--- config.mk ---
export PLATFORM = asap7
export DESIGN_NAME = traffic_light_ctrl
export DESIGN_NICKNAME = d
export VERILOG_FILES = /design/src/rtl/traffic_pkg.sv /design/src/rtl/traffic_light_ctrl_ped_req_latch.sv /design/src/rtl/traffic_light_ctrl.sv
export SDC_FILE = /design/constraint.sdc
export NUM_CORES = 1
export LEC_CHECK = 0
export ABC_CLOCK_PERIOD_IN_PS = 230
export BUFFER_PORTS_ARGS = -buffer_cell BUFx2_ASAP7_75t_R
export CELL_PAD_IN_SITES_DETAIL_PLACEMENT = 1
export CELL_PAD_IN_SITES_GLOBAL_PLACEMENT = 1
export CORE_ASPECT_RATIO = 1.5
export CORE_MARGIN = 1
export CORE_UTILIZATION = 41
export CORNER = BC
export DETAILED_ROUTE_END_ITERATION = 8
export MAX_ROUTING_LAYER = M5
export PLACE_DENSITY = 0.81
export SYNTH_ARGS = -nofsm -noshare
export SYNTH_HDL_FRONTEND = slang
export SYNTH_SLANG_ARGS = --single-unit
--- constraint.sdc ---
# times in ps, capacitances in fF
create_clock -name clk -period 230 [get_ports clk]
set_input_delay 46 -clock clk [delete_from_list [all_inputs] [get_ports clk]]
set_output_delay 46 -clock clk [all_outputs]
set_load 2 [all_outputs]
--- src/rtl/traffic_pkg.sv ---
// Shared definitions for the intersection sequencer.
// TLEN_W must match the width of the shared timer's t_length input.
package traffic_pkg;

  localparam int TLEN_W = 5;

  typedef enum logic [2:0] {
    ALL_RED_A = 3'd0,
    NS_GREEN  = 3'd1,
    NS_YELLOW = 3'd2,
    ALL_RED_B = 3'd3,
    EW_GREEN  = 3'd4,
    EW_YELLOW = 3'd5,
    PED_WALK  = 3'd6
  } phase_t;

  localparam logic [TLEN_W-1:0] DEF_T_GREEN  = 5'd10;
  localparam logic [TLEN_W-1:0] DEF_T_YELLOW = 5'd3;
  localparam logic [TLEN_W-1:0] DEF_T_ALLRED = 5'd2;
  localparam logic [TLEN_W-1:0] DEF_T_WALK   = 5'd8;

endpackage

--- src/rtl/traffic_light_ctrl_ped_req_latch.sv ---
// Sticky pedestrian request flag.
// Ports: clk, reset (async, active-high), set (button), clear (walk served),
//        pending (request outstanding). A set on the same edge as a clear wins,
//        so a press coinciding with walk entry is not lost.
module ped_req_latch (
  input  logic clk,
  input  logic reset,
  input  logic set,
  input  logic clear,
  output logic pending
);

  always_ff @(posedge clk or posedge reset) begin
    if (reset) begin
      pending <= 1'b0;
    end else if (set) begin
      pending <= 1'b1;
    end else if (clear) begin
      pending <= 1'b0;
    end
  end

endmodule

--- src/rtl/traffic_light_ctrl.sv ---
// Intersection sequencer: steps NS/EW vehicle phases through green, yellow and
// all-red clearance, inserting a pedestrian walk on request. Drives the shared
// timer (t_start/t_length) and advances on its expiry (t_done).
// Ports:
//   clk, reset          clock, async active-high reset
//   car_ns, car_ew      vehicle presence (level), sampled only at phase end
//   ped_req             pedestrian button (pulse or level)
//   t_done, t_flicker   timer expiry / flicker from the shared timer
//   t_start, t_length   one-cycle timer start pulse and its duration
//   ns_*/ew_* lamps     one-hot per direction
//   ped_walk, ped_flash walk lamp and its end-of-walk flash
module traffic_light_ctrl
  import traffic_pkg::*;
#(
  parameter logic [TLEN_W-1:0] T_GREEN  = DEF_T_GREEN,
  parameter logic [TLEN_W-1:0] T_YELLOW = DEF_T_YELLOW,
  parameter logic [TLEN_W-1:0] T_ALLRED = DEF_T_ALLRED,
  parameter logic [TLEN_W-1:0] T_WALK   = DEF_T_WALK
) (
  input  logic              clk,
  input  logic              reset,
  input  logic              car_ns,
  input  logic              car_ew,
  input  logic              ped_req,
  input  logic              t_done,
  input  logic              t_flicker,
  output logic              t_start,
  output logic [TLEN_W-1:0] t_length,
  output logic              ns_red,
  output logic              ns_yellow,
  output logic              ns_green,
  output logic              ew_red,
  output logic              ew_yellow,
  output logic              ew_green,
  output logic              ped_walk,
  output logic              ped_flash
);

  phase_t state;
  phase_t next_phase;
  logic   ped_pending;
  logic   advance;
  logic   ped_clear;

  function automatic logic [TLEN_W-1:0] dur(input phase_t p);
    case (p)
      NS_GREEN, EW_GREEN:   dur = T_GREEN;
      NS_YELLOW, EW_YELLOW: dur = T_YELLOW;
      PED_WALK:             dur = T_WALK;
      default:              dur = T_ALLRED;
    endcase
  endfunction

  // A t_done seen while our own start pulse is still out belongs to the
  // previous timing run and must not advance the phase.
  assign advance = t_done & ~t_start;

  always_comb begin
    next_phase = ALL_RED_A;
    case (state)
      ALL_RED_A: next_phase = ped_pending ? PED_WALK : NS_GREEN;
      PED_WALK:  next_phase = NS_GREEN;
      NS_GREEN:  next_phase = (car_ew | ped_pending) ? NS_YELLOW : NS_GREEN;
      NS_YELLOW: next_phase = ALL_RED_B;
      ALL_RED_B: next_phase = EW_GREEN;
      EW_GREEN:  next_phase = (car_ns | ped_pending) ? EW_YELLOW : EW_GREEN;
      EW_YELLOW: next_phase = ALL_RED_A;
      default:   next_phase = ALL_RED_A;
    endcase
  end

  assign ped_clear = advance & (next_phase == PED_WALK);

  ped_req_latch u_ped_req_latch (
    .clk     (clk),
    .reset   (reset),
    .set     (ped_req),
    .clear   (ped_clear),
    .pending (ped_pending)
  );

  // Phase register: every entry (including re-entry of the same green)
  // reissues a start pulse and reloads the lamps from the new phase.
  always_ff @(posedge clk or posedge reset) begin
    if (reset) begin
      state     <= ALL_RED_A;
      t_start   <= 1'b1;
      t_length  <= T_ALLRED;
      ns_red    <= 1'b1;
      ns_yellow <= 1'b0;
      ns_green  <= 1'b0;
      ew_red    <= 1'b1;
      ew_yellow <= 1'b0;
      ew_green  <= 1'b0;
      ped_walk  <= 1'b0;
    end else if (advance) begin
      state     <= next_phase;
      t_start   <= 1'b1;
      t_length  <= dur(next_phase);
      ns_red    <= !(next_phase inside {NS_GREEN, NS_YELLOW});
      ns_yellow <= (next_phase == NS_YELLOW);
      ns_green  <= (next_phase == NS_GREEN);
      ew_red    <= !(next_phase inside {EW_GREEN, EW_YELLOW});
      ew_yellow <= (next_phase == EW_YELLOW);
      ew_green  <= (next_phase == EW_GREEN);
      ped_walk  <= (next_phase == PED_WALK);
    end else begin
      t_start   <= 1'b0;
    end
  end

  assign ped_flash = ped_walk & t_flicker;

endmodule

==> results of run 1 <==
## metrics by stage
stage / power [mW] / utilization [%] / setup slack [ps] / hold WS, ps
3_5_place_dp: 0.425 / 54.4 / 38.0 / 38.6
2_1_floorplan: 0.382 / - / 59.8 / 36.9
4_1_cts: 0.479 / 55.5 / 42.5 / 22.2
6_report: 0.474 / 55.5 / 42.4 / 23.3
5_1_grt: 0.491 / 55.5 / 37.4 / 21.4
3_3_place_gp: 0.421 / 54.4 / 40.3 / 38.3
## critical path: cells and delay by family, from the launching register on
family / cells / cell delay, ps
DFF: 1 / 51
and+or+nand+nor: 3 / 54
buffers and inverters: 1 / 29
AOI/OAI and AO/OA: 1 / 42
## power groups by stage
| stage | clock (mW) | combinational [mW] | sequential [mW] |
|---|---|---|---|
| final | 0.0547 | 0.229 | 0.191 |
| after global routing | 0.0578 | 0.239 | 0.194 |
| after global placement | 0 | 0.228 | 0.194 |
| after CTS | 0.0561 | 0.231 | 0.191 |
| after floorplan | 0 | 0.193 | 0.189 |
| after detailed placement | 0 | 0.230 | 0.194 |
## area by class of cell
type / instances / area [µm²]
clock buffers: 4 / 0.292
fillers: 222 / 11.8
inverters: 19 / 0.860
multi-input cells: 41 / 4.37
flip-flops and latches: 15 / 5.69
well taps: 46 / 1.34
tie cells: 17 / 0.744
repair buffers: 19 / 1.40
## how the worst min path moves through the flow
stage / depth (start not counted) / from / slack (ps) / end
floorplan: 1 / ns_green / 37 / ns_green
global placement: 1 / ped_walk / 38 / ped_walk
detailed placement: 1 / ns_green / 39 / ns_green
CTS: 2 / ped_req / 22 / u_ped_req_latch.pending
global route: 2 / ped_req / 21 / u_ped_req_latch.pending
finish: 2 / ped_req / 23 / u_ped_req_latch.pending
## routing by layer
| layer | global-route usage (%) | wire (µm) |
|---|---|---|
| M7 | - | 0 |
| M6 | - | 0 |
| M5 | 4.24 | 20 |
| M4 | 1.68 | 9 |
| M3 | 11.2 | 115 |
| M2 | 8.74 | 70 |
## synthesized netlist by cell type, types with 2 or more instances
cell / n / area, µm²
BUFx2: 2 / 0.146
AOI21x1: 2 / 0.233
DFFASRHQNx1: 15 / 5.69
AO21x1: 10 / 0.875
NAND2x2: 2 / 0.292
NAND2x1: 2 / 0.175
AND2x2: 4 / 0.350
BUFx6f: 2 / 0.292
OA211x2: 3 / 0.350
OR4x1: 2 / 0.204
OAI21x1: 3 / 0.350
OA21x2: 3 / 0.306
INVx1: 18 / 0.787
## cells by family (layout without fill, tap and decap cells)
logic type | Yosys count | count (layout) | synth area share (%)
AOI/OAI and AO/OA | 25 | 25 | 23.4
buffers and inverters | 24 | 42 | 12.0
and+or+nand+nor | 16 | 16 | 14.5
DFF | 15 | 15 | 49.3
other | 2 | 17 | 0.759
==> out/qor.txt, run 1 <==
Final Hold Fails - 0
share of cells above drive strength 1 - 33.9%
Worst-Margin Slew - 99.7 ps
Avg WL per Cell - 1.34 µm
clock network fraction of design power - 11.5%
worst r2r dst - ns_red
Initial Utilization - 43.5%
Avg Inst Size Synth - 0.141 µm²
die area - 53.8 µm²
status - complete, no violations
post-route ant nets - 0
internal power - 0.286 mW
number of DRC markers in iteration 0 - 3
worst setup path class - reg2reg
Worst Hold Class - in2reg
fraction of registers with async set/reset - 100%
commonest non-fill, non-tap cell in the layout - BUFx2
Finish-stage setup viols - 0
worst-path fanout max - 13
Core ar. - 26.5 µm²
final net count - 123
clk sink count - 15
Setup TNS Final - 0 ps
most numerous cell on the critical path - NAND2x2
clock root cell - BUFx2
Finished Layout Cells - 161
commonest non-fill, non-tap cells in the layout - BUFx2 (22), INVx1 (18), DFFASRHQNx1 (15), TIEHIx1 (15), AO21x1 (10)
Vias per Instance - 4.88
Critical Path AT - 208 ps
Max Root-Sink Buffers - 2
maximum vdd drop - 0.0102 V
FF-to-FF setup slack - 42 ps
dpl cells - 157
Hold Buf Count CTS - 0
Via Count - 785
largest net degree at the start of global routing - 16
Yosys cell types - 27
CP startpoint kind - register
CTS H-tree lvls - 1
Final Max Tran Viols - 0
#FFs+latches synth - 15
DRT Pass-1 Iters - 4
gpl congestion - 0.501
Max Cap Viol - 0
Clock Latency Late Sink - 31 ps
RSZ-0062 raised after global routing - no
switching part of the total - 39.7%
Worst Reg2Reg Path Length in Cells - 5
sequential area share after synthesis - 49.3%
area of the mapped netlist - 11.5 µm²
ys flop type - DFFASRHQNx1
sequential fraction of design power - 40.2%
Req. time, crit path - 251 ps
PortBufs - 18
reg-to-reg startpoint - t_start
Chip Height - 8.50 µm
CTS tree - built
Final period util - 81.6%
Area Growth Syn to Fin - 27.4%
cts repair resizes - 0
DRC viols - 0
HPWL Detailed - 176 µm
Net Switching - 0.188 mW
max incr delay on CP - 51 ps
critical path capture point type - register
Worst-path clk slew - 19 ps
Crit. Startpoint - t_start
die width - 6.33 µm
Rows - 23
vias in the first global route - 802
leakage - 6.26 nW
overall routing resource usage - 6.85%
drt total wl - 215 µm
Fmax - 5.33 GHz
power share of the combinational group - 48.3%
worst setup path endpoint - ns_red
# IOs - 21
first-pass GRT wire length - 345 µm
CTS Buf Count - 3
CP cell instances - NAND2x2, INVx1, OA211x2, NAND2x2, AND2x4
final clock skew - 1.88 ps
Critical Path Slowest Stage Cell - DFFASRHQNx1
fin crit period - 188 ps
Post-Syn Instances - 82
dpl cell area - 14.4 µm²
Slew HR - 68.8%
Final Instance Area - 14.7 µm²
pwr dens - 32,300 mW/mm²
ant diodes - 0
# Post-CTS Setup Buffers - 0
total gr overflow - 0
largest registers - state (3), t_length (3)
synth warn - 1
(Power assumes the default switching activity.)
==> run 2, diff against run 1 <==
Settings changed: ABC_CLOCK_PERIOD_IN_PS 230 to 177.
Clock period 230 ps to 177 ps, I/O delays scaled along.
==> run 2 against run 1 <==
Power grew 34%. Wire length grew 3.7%. Flip-flop and latch count is the same.
==> out/qor.txt, run 2 (synthesized netlist as in run 1, its figures left out) <==
Place WS - 3.94 ps (-34.0 ps)
gpl congestion - 0.541 (+7.8%)
dpl cell area - 14.8 µm² (+2.4%)
Final Instance Area - 15.1 µm² (+3.0%)
Max Root-Sink Buffers - 2 (unchanged)
Final period util - 97.8% (+16 points)
max incr delay on CP - 58 ps (+7 ps)
commonest non-fill, non-tap cells in the layout - BUFx2 (22), INVx1 (18), DFFASRHQNx1 (15), TIEHIx1 (15), AO21x1 (10)
setup slack after layout - 3.89 ps (-38.5 ps)
post-route ant nets - 0 (unchanged)
Chip Height - 8.50 µm (unchanged)
largest registers - state (3), t_length (3)
Max Cap Viol - 0 (unchanged)
Final Hold Fails - 0 (unchanged)
CTS Buf Count - 3 (unchanged)
Worst Hold Class - in2reg
overall routing resource usage - 7.20% (+0.35 points)
PortBufs - 18 (unchanged)
cts repair resizes - 0 (unchanged)
Final Hold Slack - 13.2 ps (-10.1 ps)
fin crit period - 173 ps (-14.5 ps)
status - complete, no violations
leakage - 6.64 nW (+6.1%)
die area - 53.8 µm² (unchanged)
share of cells above drive strength 1 - 36.7% (+2.8 points)
worst setup path class - reg2reg
Final Util - 57.1% (+1.7 points)
final net count - 128 (+4.1%)
vias in the first global route - 839 (+4.6%)
WP buf/inv - 1 (unchanged)
total gr overflow - 0 (unchanged)
Via Count - 796 (+1.4%)
clk sink count - 15 (unchanged)
Core ar. - 26.5 µm² (unchanged)
Critical Path Slowest Stage Cell - DFFASRHQNx1
DRT Pass-1 Iters - 2 (-2)
Rows - 23 (unchanged)
drt total wl - 223 µm (+3.7%)
critical path capture point type - register
HPWL Detailed - 188 µm (+7.2%)
Avg WL per Cell - 1.34 µm (+0.60%)
CP startpoint kind - register
Req. time, crit path - 197 ps (-54 ps)
Vias per Instance - 4.80 (-1.7%)
die width - 6.33 µm (unchanged)
Finish-stage setup viols - 0 (unchanged)
Clock Latency Late Sink - 31 ps (about the same)
Critical Path AT - 193 ps (-15 ps)
# IOs - 21 (unchanged)
Setup TNS Final - 0 ps (unchanged)
CTS H-tree lvls - 1 (unchanged)
Area Growth Syn to Fin - 31.2%
Worst-Margin Slew - 61.1 ps (-38.6 ps)
Initial Utilization - 43.5% (unchanged)
final clock skew - 2.18 ps (+0.297 ps)
Final Max Tran Viols - 0 (unchanged)
delay-heaviest family, CP - flip-flops
CP cell instances - INVx1, OR4x1, OA211x2, NAND2x2, AND2x4
CTS tree - built
clock root cell - BUFx2
WL M3 - 120 µm (+4.3%)
Layout fillers - 209 (-5.9%)
DRC viols - 0 (unchanged)
worst-path fanout max - 6 (-7)
number of DRC markers in iteration 0 - 1 (-2)
maximum vdd drop - 0.0148 V (+45%)
ant diodes - 0 (unchanged)
M2 Routed Length - 78 µm (+11%)
largest net degree at the start of global routing - 13 (-3)
Slew HR - 80.9% (+12 points)
commonest non-fill, non-tap cell in the layout - BUFx2
first-pass GRT wire length - 365 µm (+5.8%)
M4 wire length - 11 µm (+22%)
Fmax - 5.78 GHz (+8.4%)
Worst-path clk slew - 19 ps (about the same)
pwr dens - 41,900 mW/mm² (+30%)
## run 2: cell types whose count changed in the layout (fill, tap and decap cells not counted)
cell / change
BUFx3: +5
## run 2: worst reg2reg max path, stage by stage (launching register included)
cell and delay, ps:
DFFASRHQNx1 58, INVx1 15, OR4x1 25, OA211x2 34, NAND2x2 15, AND2x4 15
## run 2: timing repair
action                     4_1_cts  5_1_grt
setup endpoints to repair        0        2
hold buffers                     0        0
setup buffers                    0        1
## run 2: worst paths after layout
path / slack, ps / endpoint / start / depth (start not counted)
max in group asynchronous: 117 / ew_yellow / reset / 3
min in group asynchronous: 14 / u_ped_req_latch.pending / reset / 2
min: 13 / u_ped_req_latch.pending / ped_req / 2
min reg2reg: 39 / t_length[0] / t_length[0] / 1
max reg2reg: 4 / ns_red / state[1] / 5
max: 4 / ns_red / state[1] / 5
## run 2: power breakdown
part / internal (mW) / switching (mW)
Clock: 0.0301 / 0.0389
Combinational: 0.159 / 0.163
Sequential: 0.199 / 0.0450
Total: 0.388 / 0.247
## run 2: per-stage QoR
| stage | instances | total power, mW |
|---|---|---|
| 6_report | 166 | 0.635 |
| 3_5_place_dp | 161 | 0.562 |
| 2_1_floorplan | 97 | 0.497 |
| 3_3_place_gp | 161 | 0.554 |
| 5_1_grt | 166 | 0.659 |
| 4_1_cts | 165 | 0.628 |
## run 2: layout make-up
cell class / count / area, µm² / share of cell area [%]
repair buffers: 24 / 1.84 / 12.1
multi-input cells: 41 / 4.37 / 28.9
inverters: 19 / 0.860 / 5.68
clock buffers: 4 / 0.292 / 1.93
tie cells: 17 / 0.744 / 4.91
well taps: 46 / 1.34 / 8.86
flip-flops and latches: 15 / 5.69 / 37.6
## run 2: routing by layer
layer | part of all wire (%) | global-route usage (%)
M3 | 54 | 12.5
M6 | 0 | -
M5 | 5.8 | 2.93
M2 | 35 | 9.90
M7 | 0 | -
M4 | 4.9 | 1.53
